$ cat config.mk
export PLATFORM = ihp-sg13g2
export DESIGN_NAME = serial_subtractor
export DESIGN_NICKNAME = d
export VERILOG_FILES = /design/src/rtl/serial_subtractor.sv
export SDC_FILE = /design/constraint.sdc
export NUM_CORES = 1
export LEC_CHECK = 0
export BUFFER_PORTS_ARGS = -buffer_cell sg13g2_buf_4
export CORE_MARGIN = 35
export CORE_UTILIZATION = 45
export DETAILED_ROUTE_END_ITERATION = 10
export PLACE_DENSITY_LB_ADDON = 0.2
export SYNTH_ARGS = -nofsm -noshare
export SYNTH_HDL_FRONTEND = slang
export SYNTH_SLANG_ARGS = --single-unit
$ cat constraint.sdc
create_clock -name clk -period 1.8 [get_ports clk]
set_input_delay 0.45 -clock clk [delete_from_list [all_inputs] [get_ports clk]]
set_output_delay 0.45 -clock clk [all_outputs]
set_load 0.01 [all_outputs]
$ cat src/rtl/serial_subtractor.sv
// serial_subtractor: multi-cycle a - b - bin, STEP bits per clock, LSB slice first.
// The borrow is carried between slices in borrow_reg; diff/borrow/ovf are loaded
// only on the edge that completes the last slice, and they hold until the next completion.
module serial_subtractor #(
    parameter int WIDTH = 8,
    parameter int STEP  = 1
) (
    input  logic             clk,
    input  logic             rst,
    input  logic             start,
    input  logic [WIDTH-1:0] a,
    input  logic [WIDTH-1:0] b,
    input  logic             bin,
    output logic             busy,
    output logic             done,
    output logic [WIDTH-1:0] diff,
    output logic             borrow,
    output logic             ovf
);

    localparam int N  = WIDTH / STEP;
    localparam int CW = (N > 1) ? $clog2(N) : 1;

    // Reject parameter sets that cannot be split into whole slices.
    generate
        if (WIDTH < 1 || STEP < 1 || (WIDTH % STEP) != 0) begin : g_bad_params
            $error("serial_subtractor: STEP must be >= 1 and divide WIDTH evenly");
        end
    endgenerate

    typedef enum logic [1:0] {IDLE, RUN, DONE} state_t;

    state_t           state;
    logic [WIDTH-1:0] a_sh;        // minuend, shifted right one slice per step
    logic [WIDTH-1:0] b_sh;        // subtrahend, shifted right one slice per step
    logic [WIDTH-1:0] res_sh;      // result slices enter at the top and move down
    logic             a_msb;       // original sign bits, kept for the overflow test
    logic             b_msb;
    logic             borrow_reg;
    logic [CW-1:0]    cnt;

    logic [STEP:0]    slice;
    logic [WIDTH-1:0] res_next;
    logic             ovf_next;

    // One slice of the subtraction; the extra top bit is the borrow out of the slice.
    always_comb begin
        slice = {1'b0, a_sh[STEP-1:0]} - {1'b0, b_sh[STEP-1:0]} - {{STEP{1'b0}}, borrow_reg};
    end

    // After the final slice the newest bits land in the MSB position, so res_next is the full diff.
    generate
        if (WIDTH == STEP) begin : g_single
            assign res_next = slice[STEP-1:0];
        end else begin : g_multi
            assign res_next = {slice[STEP-1:0], res_sh[WIDTH-1:STEP]};
        end
    endgenerate

    // Overflow only possible when the operand signs differ.
    assign ovf_next = (a_msb != b_msb) && (res_next[WIDTH-1] != a_msb);

    // Control FSM and datapath registers; accepting from DONE gives back-to-back operation.
    always_ff @(posedge clk or posedge rst) begin
        if (rst) begin
            state      <= IDLE;
            a_sh       <= '0;
            b_sh       <= '0;
            res_sh     <= '0;
            a_msb      <= 1'b0;
            b_msb      <= 1'b0;
            borrow_reg <= 1'b0;
            cnt        <= '0;
            busy       <= 1'b0;
            done       <= 1'b0;
            diff       <= '0;
            borrow     <= 1'b0;
            ovf        <= 1'b0;
        end else begin
            done <= 1'b0;
            case (state)
                IDLE, DONE: begin
                    if (start) begin
                        a_sh       <= a;
                        b_sh       <= b;
                        res_sh     <= '0;
                        a_msb      <= a[WIDTH-1];
                        b_msb      <= b[WIDTH-1];
                        borrow_reg <= bin;
                        cnt        <= '0;
                        busy       <= 1'b1;
                        state      <= RUN;
                    end else begin
                        state <= IDLE;
                    end
                end
                RUN: begin
                    a_sh       <= a_sh >> STEP;
                    b_sh       <= b_sh >> STEP;
                    res_sh     <= res_next;
                    borrow_reg <= slice[STEP];
                    cnt        <= cnt + 1'b1;
                    if (cnt == CW'(N - 1)) begin
                        diff   <= res_next;
                        borrow <= slice[STEP];
                        ovf    <= ovf_next;
                        busy   <= 1'b0;
                        done   <= 1'b1;
                        state  <= DONE;
                    end
                end
                default: state <= IDLE;
            endcase
        end
    end

endmodule

Yosys cells after proc, flatten, opt, wreduce, memory -nomap -nowiden --
Cells that the tools add are included.
Operators by class: add/sub/neg operators 3, equality and inequality tests 7, muxes and demuxes 18, reduce and logical (&&, ||, !) cells 8
Operators by type and width (number):
- $pmux 8 s2 | 3
- $mux 8 | 3
- $mux 1 | 6
- $pmux 3 s2 | 1
- $reduce_and 2->1 | 3
- $ne 2x2->1 const B | 2
- $pmux 1 s2 | 2
- $pmux 2 s2 | 1
- $add 3x1->3 const B | 1
- $eq 3x3->1 const B | 1
- $mux 3 | 1
- $reduce_and 3->1 | 1
- $eq 2x1->1 const B | 1
- $eq 2x2->1 const B | 1
- $logic_not 2->1 | 1
- $mux 2 | 1
- $ne 1x1->1 | 2
- $reduce_bool 2->1 | 1
- $reduce_or 2->1 | 1
- $sub 1x1->2 | 1
- $sub 2x1->2 | 1
- $logic_and 1x1->1 | 1
Word-level totals: register bits 44, input bits 20, output and inout bits 12

Longest topological paths before layout --
Gate-level depths: netlist of run 1.
depth in word-level cells 4, mapped depth 6, depth with buffers taken out 4

Least setup slack after synthesis of run 1 --
OpenSTA, ideal clock, no wires.
path type input to register, from in start, to reg b_sh[2], setup time 122 ps, arrival time 975 ps, required time 1678 ps, slack 703 ps, cell stages on the path 4, path buffers 1, cells stage by stage nor2b_1 > buf_2 > mux2_1 > mux2_1
Between the ends: longest elaborated chain between the ends 2
Ends and longest elaborated chain:
- from (decl) | line 10 | input logic start,
- $ne 2x2->1 (no source line)
- $reduce_and 2->1 (no source line)
- to (signal assigned) | line 99 | b_sh <= b_sh >> STEP;
- to (decl) | line 35 | logic [WIDTH-1:0] b_sh;
No other way between the ends. A chain may end at the register's enable or synchronous reset.

Final worst setup path of run 1 --
from in start, to reg b_sh[6]
Same word-level chain as after synthesis.

==> results of run 1 <==
[per-layer routing]
layer | wire [um] | part of all wire
Metal5 | 0 | 0
Metal4 | 60 | 0.010
Metal3 | 2740 | 0.47
Metal2 | 2990 | 0.52
[critical path: stages]
cell,delay [ns]
buf_4,0.07
nor2b_1,0.24
buf_1,0.27
mux2_1,0.21
mux2_1,0.11
[area by class of cell]
cell class | count | share of cell area
Sequential cell | 43 | 0.527
Inverter | 11 | 0.0150
Timing Repair Buffer | 45 | 0.139
Multi-Input combinational cell | 82 | 0.279
Clock inverter | 5 | 0.00682
Clock buffer | 9 | 0.0327
[power groups by stage]
stage / clock (mW) / sequential (mW) / combinational (mW)
finish: 0.403 / 1.98 / 0.877
global route: 0.451 / 2.01 / 0.962
CTS: 0.417 / 1.99 / 0.896
detailed placement: 0 / 2.00 / 0.892
global placement: 0 / 1.99 / 0.870
floorplan: 0 / 1.97 / 0.628
[per-stage QoR]
stage	utilization	power, mW	instance area (um^2)	setup slack [ns]	cells
finish	0.556	3.26	3990	0.559	195
detailed placement	0.534	2.90	3840	0.300	181
CTS	0.556	3.30	3990	0.552	195
floorplan	-	2.60	3390	0.392	144
global route	0.556	3.43	3990	0.501	195
global placement	0.534	2.86	3840	0.343	181
[final timing paths]
check | cells past startpoint | start | end
worst max register to register | 4 | cnt[0] | diff[0]
worst max-delay path | 5 | start | b_sh[6]
worst min-delay path | 2 | b_sh[1] | b_sh[0]
min in group asynchronous | 2 | rst | b_sh[3]
max in group asynchronous | 4 | rst | a_sh[3]
worst min register to register | 2 | b_sh[1] | b_sh[0]
[synth_stat cells, drive strengths merged]
library cell  number
dfrbpq            43
mux2              38
inv               11
a22oi              9
buf                8
o21ai              7
a21oi              4
and2               4
nand2              4
nand2b             4
nor2               4
nand3              2
nor2b              2
xnor2              2
a21o               1
and3               1
[cells in the final DEF (no fill, tap or decap)]
| cell | netlist | final |
|---|---|---|
| a21o_1 | 1 | 1 |
| a21oi_1 | 4 | 4 |
| a22oi_1 | 9 | 9 |
| and2_1 | 4 | 4 |
| and3_1 | 1 | 1 |
| buf_1 | 1 | 11 |
| buf_2 | 3 | 3 |
| buf_4 | 2 | 40 |
| dfrbpq_1 | 43 | 43 |
| inv_1 | 11 | 16 |
| mux2_1 | 38 | 38 |
| nand2_1 | 4 | 4 |
| nand2b_1 | 4 | 4 |
| nand3_1 | 2 | 2 |
| nor2_1 | 4 | 4 |
| nor2b_1 | 1 | 1 |
| nor2b_2 | 1 | 1 |
| o21ai_1 | 7 | 7 |
| xnor2_1 | 2 | 2 |
[cells by family (layout without fill, tap and decap cells)]
group / after synthesis / count (layout) / share of synthesized area
AOI/OAI and AO/OA: 21 / 21 / 0.0620
xor gates and xnor gates: 2 / 2 / 0.00857
muxes: 38 / 38 / 0.203
buffers and inverters: 19 / 70 / 0.0503
DFF: 43 / 43 / 0.622
and+or+nand+nor: 21 / 21 / 0.0541
==> qor.txt, run 1 <==
Outcome = finished clean
Fin. Hold Viols = 0
Net switching power = 0.720 mW
Final Cycle Share = 0.689
RSZ-0062 raised after global routing = false
Min Tclk post-route = 1.24 ns
Crit path required time = 1.92 ns
Post-synthesis sequential area ratio = 0.622
Leak = 226 nW
Mapped Nets = 164
Crit path kind = in2reg
Gate power share = 0.269
Vias in the first global route = 1257
Post-cts sizing count = 0
Reg area = 0.00211 mm^2
Longest Clk Path Bufs = 2
Rows = 22
Achievable clock frequency = 806 MHz
Die Y = 157 um
H-tree level count = 3
Setup Buffers After CTS = 0
Peak VDD IR = 7.76 mV
Synth top area share = 0.622
Initial core utilization = 0.472
Final nets = 212
Grt Metal4 use = 0
GR Util Metal3 = 0.0577
Via count = 1145
Average wire per standard cell = 29.7 um
Syn_area_per_cell = 23.5 um^2
Post-Syn Area = 0.00339 mm^2
ANT cells = 0
Share of power burned in registers = 0.608
Multi-input gate area = 0.00111 mm^2
Top post-synthesis cells by area = dfrbpq_1 62%, mux2_1 20%, a22oi_1 2.9%, o21ai_1 1.9%, inv_1 1.8%
Remaining DRCs = 0
Worst R2R Setup Slack = 0.65 ns
Max-fanout violation count = 0
Total GRT Usage = 0.0331
Global-route wire length before repair = 8680 um
Cell Pwr Density = 817 mW/mm^2
Largest net degree at the start of global routing = 9
Metal2 Use GR = 0.0766
Worst-Margin Slew = 0.294 ns
Clock sinks = 43
Cell-internal power = 2.54 mW
Global route hottest layer = Metal2
Synth Register Bits = 43
CTS buffer count = 9
Die width = 157 um
Setup TNS = 0 ns
First-pass iteration count of the detailed router = 4
Largest regs = a_sh: 8 flops, b_sh: 8 flops, diff: 8 flops
Switching share of power = 0.221
Clock skew = 0.00434 ns
Area Overhead vs Synth = 17.8%
1st-iter DRT viols = 76
Antenna violations before repair = 0
CTS tree = built
Root Driver = buf_4
Drt total wl = 5800 um
Yosys warning total = 1
Tap cells = 0
Final HPWL DP = 4570 um
HP Class = reg2reg
Share of cells above drive strength 1 = 0.226
Element type at the critical path start = input port
# fillers = 381
Setup crit end kind = register
Setup violators final = 0
Cells after Synth = 144
Max_cap viols = 0
IO Port Bufs = 31
Antenna-violating nets left = 0
Clk slew on worst S/H paths = 0.05 ns
Overall die area = 0.0246 mm^2
Gpl congestion = 0.514
GRT Residual Overflow = 0
CP arrival = 1.36 ns
Clock network power share = 0.124
Slew margin rel. = 0.883
Slew Viols, Final = 0
Via-to-Cell Ratio = 5.87
Cell taking the most area after synthesis = dfrbpq_1
I/O pin count = 32
Core area = 0.00719 mm^2
Clk Latency, worst-skew pair = 0.23 ns
Synth cell types = 20
Hold_buf cts = 0
Critical path fanouts, max = 8
Worst hold slack = 0.299 ns
(Power assumes the default switching activity.)
==> run 2: changes to the inputs <==
--- a/config.mk
+++ b/config.mk
@@ -5,6 +5,7 @@
 export SDC_FILE = /design/constraint.sdc
 export NUM_CORES = 1
 export LEC_CHECK = 0
+export ABC_AREA = 1
 export BUFFER_PORTS_ARGS = -buffer_cell sg13g2_buf_4
 export CORE_MARGIN = 35
 export CORE_UTILIZATION = 45
==> constraint.sdc (replaced) <==
create_clock -name clk -period 1.2 [get_ports clk]
set_input_delay 0.3 -clock clk [delete_from_list [all_inputs] [get_ports clk]]
set_output_delay 0.3 -clock clk [all_outputs]
set_load 0.01 [all_outputs]
==> qor.txt, run 2 <==
Setup Buffers After CTS = 0 (unchanged)
Metal3 Wirelength = 2560 um (-6.6%)
Most common cell after layout, fill and taps aside = dfrbpq_1
Largest regs = a_sh: 8 flops, b_sh: 8 flops, diff: 8 flops
Setup TNS = 0 ns (unchanged)
Crit path kind = reg2reg
Cell taking the most area after synthesis = dfrbpq_1
# fillers = 385 (+1.0%)
Clock skew = 0.00522 ns (+0.000881 ns)
Drt total wl = 6160 um (+6.3%)
Element type at the critical path start = register
CP arrival = 1.16 ns (-0.20 ns)
Slowest-stage cell, CP = dfrbpq_1
Min Tclk post-route = 1.08 ns
CP max stage delay = 0.20 ns (-0.07 ns)
Antenna-violating nets left = 0 (unchanged)
Post-cts sizing count = 0 (unchanged)
Achievable clock frequency = 926 MHz
Remaining DRCs = 0 (unchanged)
Gpl congestion = 0.483 (-6.1%)
Leak = 218 nW (-3.2%)
Peak VDD IR = 19.1 mV (+150%)
Longest Clk Path Bufs = 2 (unchanged)
Layout Utilization = 0.563 (+0.00742)
Final HPWL DP = 4900 um (+7.4%)
Rows = 22 (unchanged)
Cell Pwr Density = 1240 mW/mm^2 (+52%)
Setup violators final = 0 (unchanged)
ANT cells = 0 (unchanged)
IO Port Bufs = 31 (unchanged)
Global-route wire length before repair = 9600 um (+11%)
Post-route Metal2 wirelength = 3530 um (+18%)
Tap cells = 0 (unchanged)
HP Class = in2reg
Max-fanout violation count = 0 (unchanged)
Area Overhead vs Synth = 20.5%
Core area = 0.00715 mm^2 (-0.56%)
Average wire per standard cell = 25.3 um (-15%)
Clk Latency, worst-skew pair = 0.22 ns (about the same)
Cells after Synth = 184 (+28%)
Critical path origin = state[0]
Clock sinks = 43 (unchanged)
Primary FF master, synth = dfrbpq_1
Fin. Hold Viols = 0 (unchanged)
Overall die area = 0.0244 mm^2 (-0.83%)
Initial core utilization = 0.467 (-0.00447)
Final nets = 261 (+23%)
H-tree level count = 3 (unchanged)
Most frequent cells in the layout = 43 x dfrbpq_1, 40 x buf_4, 35 x inv_1
CTS buffer count = 9 (unchanged)
CTS tree = built
Hold_sp = a[7]
Total Power = 4.99 mW (+53%)
Post-synth top cells = 43 x dfrbpq_1, 31 x inv_1, 29 x nand2_1
Setup crit end kind = register
Vias in the first global route = 1530 (+22%)
Via count = 1416 (+24%)
Slew margin rel. = 0.908 (+0.0248)
Synth Register Bits = 43 (unchanged)
Routed length on Metal4 = 73 um (+22%)
Critical path fanouts, max = 8 (unchanged)
Post-synthesis sequential area ratio = 0.631 (+0.00940)
RR Startpoint = state[0]
Slew Viols, Final = 0 (unchanged)
Yosys warning total = 1 (unchanged)
Most frequent CP cell = buf_1
Via-to-Cell Ratio = 5.80 (-1.2%)
Crit path required time = 1.28 ns (-0.64 ns)
Synth cell types = 22 (+10%)
Multi-input gate area = 943 um^2 (-15%)
Reg area = 0.00211 mm^2 (unchanged)
Post-Syn Area = 0.00334 mm^2 (-1.5%)
Root Driver = buf_4
Hold_buf cts = 0 (unchanged)
Syn_area_per_cell = 18.1 um^2 (-23%)
Synth top area share = 0.631 (+0.00940)
GRT Residual Overflow = 0 (unchanged)
Clk slew on worst S/H paths = 0.04 ns (about the same)
I/O pin count = 32 (unchanged)
RSZ-0062 raised after global routing = false
Total GRT Usage = 0.0352 (+0.00211)
First-pass iteration count of the detailed router = 4 (unchanged)
Max_cap viols = 0 (unchanged)
Top post-synthesis cells by area = dfrbpq_1 63%, nand2_1 6.3%, a221oi_1 6.1%, o21ai_1 5.7%, inv_1 5.1%
Largest net degree at the start of global routing = 9 (unchanged)
Die Y = 156 um (-0.42%)
Worst-Margin Slew = 0.232 ns (-0.0621 ns)
Share of cells above drive strength 1 = 0.201 (-0.0248)
Outcome = finished clean
1st-iter DRT viols = 111 (+46%)
Final Cycle Share = 0.900
Die width = 156 um (-0.42%)
Antenna violations before repair = 0 (unchanged)
Mapped Nets = 204 (+24%)
Cells along the critical path = inv_4 > nor2_2 > buf_1 > buf_1 > buf_1 > nor3_1 > a221oi_1
Most common cell in the netlist = dfrbpq_1
run 2: final cells by class:
type                            count  share of cell area
Clock inverter                      5             0.00676
Clock buffer                        9              0.0325
Sequential cell                    43               0.523
Inverter                           34              0.0496
Multi-Input combinational cell     99               0.234
Timing Repair Buffer               54               0.153
run 2: stage by stage:
| stage | setup slack, ns | hold slack (ns) | std cells | instance area (um^2) |
|---|---|---|---|---|
| 2_1_floorplan | 0.295 | 0.267 | 184 | 3340 |
| 3_3_place_gp | 0.150 | 0.279 | 230 | 3870 |
| 3_5_place_dp | 0.117 | 0.283 | 230 | 3870 |
| 4_1_cts | 0.110 | 0.253 | 244 | 4020 |
| 5_1_grt | 0.00929 | 0.249 | 244 | 4020 |
| 6_report | 0.120 | 0.257 | 244 | 4020 |
run 2: metal layers:
metal	up-vias	track usage	share of wire
Metal1	766	-	-
Metal2	632	0.0915	0.57
Metal4	0	0	0.012
Metal3	18	0.0534	0.42
Metal5	-	0	0
run 2: final timing paths:
check	to	slack (ns)	cells past startpoint
setup reg to reg	b_sh[2]	0.12	7
hold / removal	a_sh[7]	0.26	3
hold reg to reg	res_sh[7]	0.30	2
min in group asynchronous	a_sh[0]	0.42	3
setup / recovery	b_sh[2]	0.12	7
max in group asynchronous	b_sh[2]	0.58	3
run 2: cells by family (layout without fill, tap and decap cells):
logic type / after synthesis / in the layout / share of synthesized area
compound gates: 40 / 40 / 0.133
buf+inv: 42 / 102 / 0.0864
flops: 43 / 43 / 0.631
mux: 1 / 1 / 0.00543
simple gates: 58 / 58 / 0.144
run 2: critical path: cells and delay by family (launching register included):
kind	cells	cell delay, ns
buffers and inverters	4	0.49
DFF	1	0.20
and+or+nand+nor	2	0.15
AOI/OAI and AO/OA	1	0.09
run 2: power breakdown:
part / switching [mW] / total (mW) / internal [mW]
clock: 0.318 / 0.607 / 0.288
sequential: 0.158 / 2.96 / 2.80
combinational: 0.817 / 1.42 / 0.607
total: 1.29 / 4.99 / 3.70
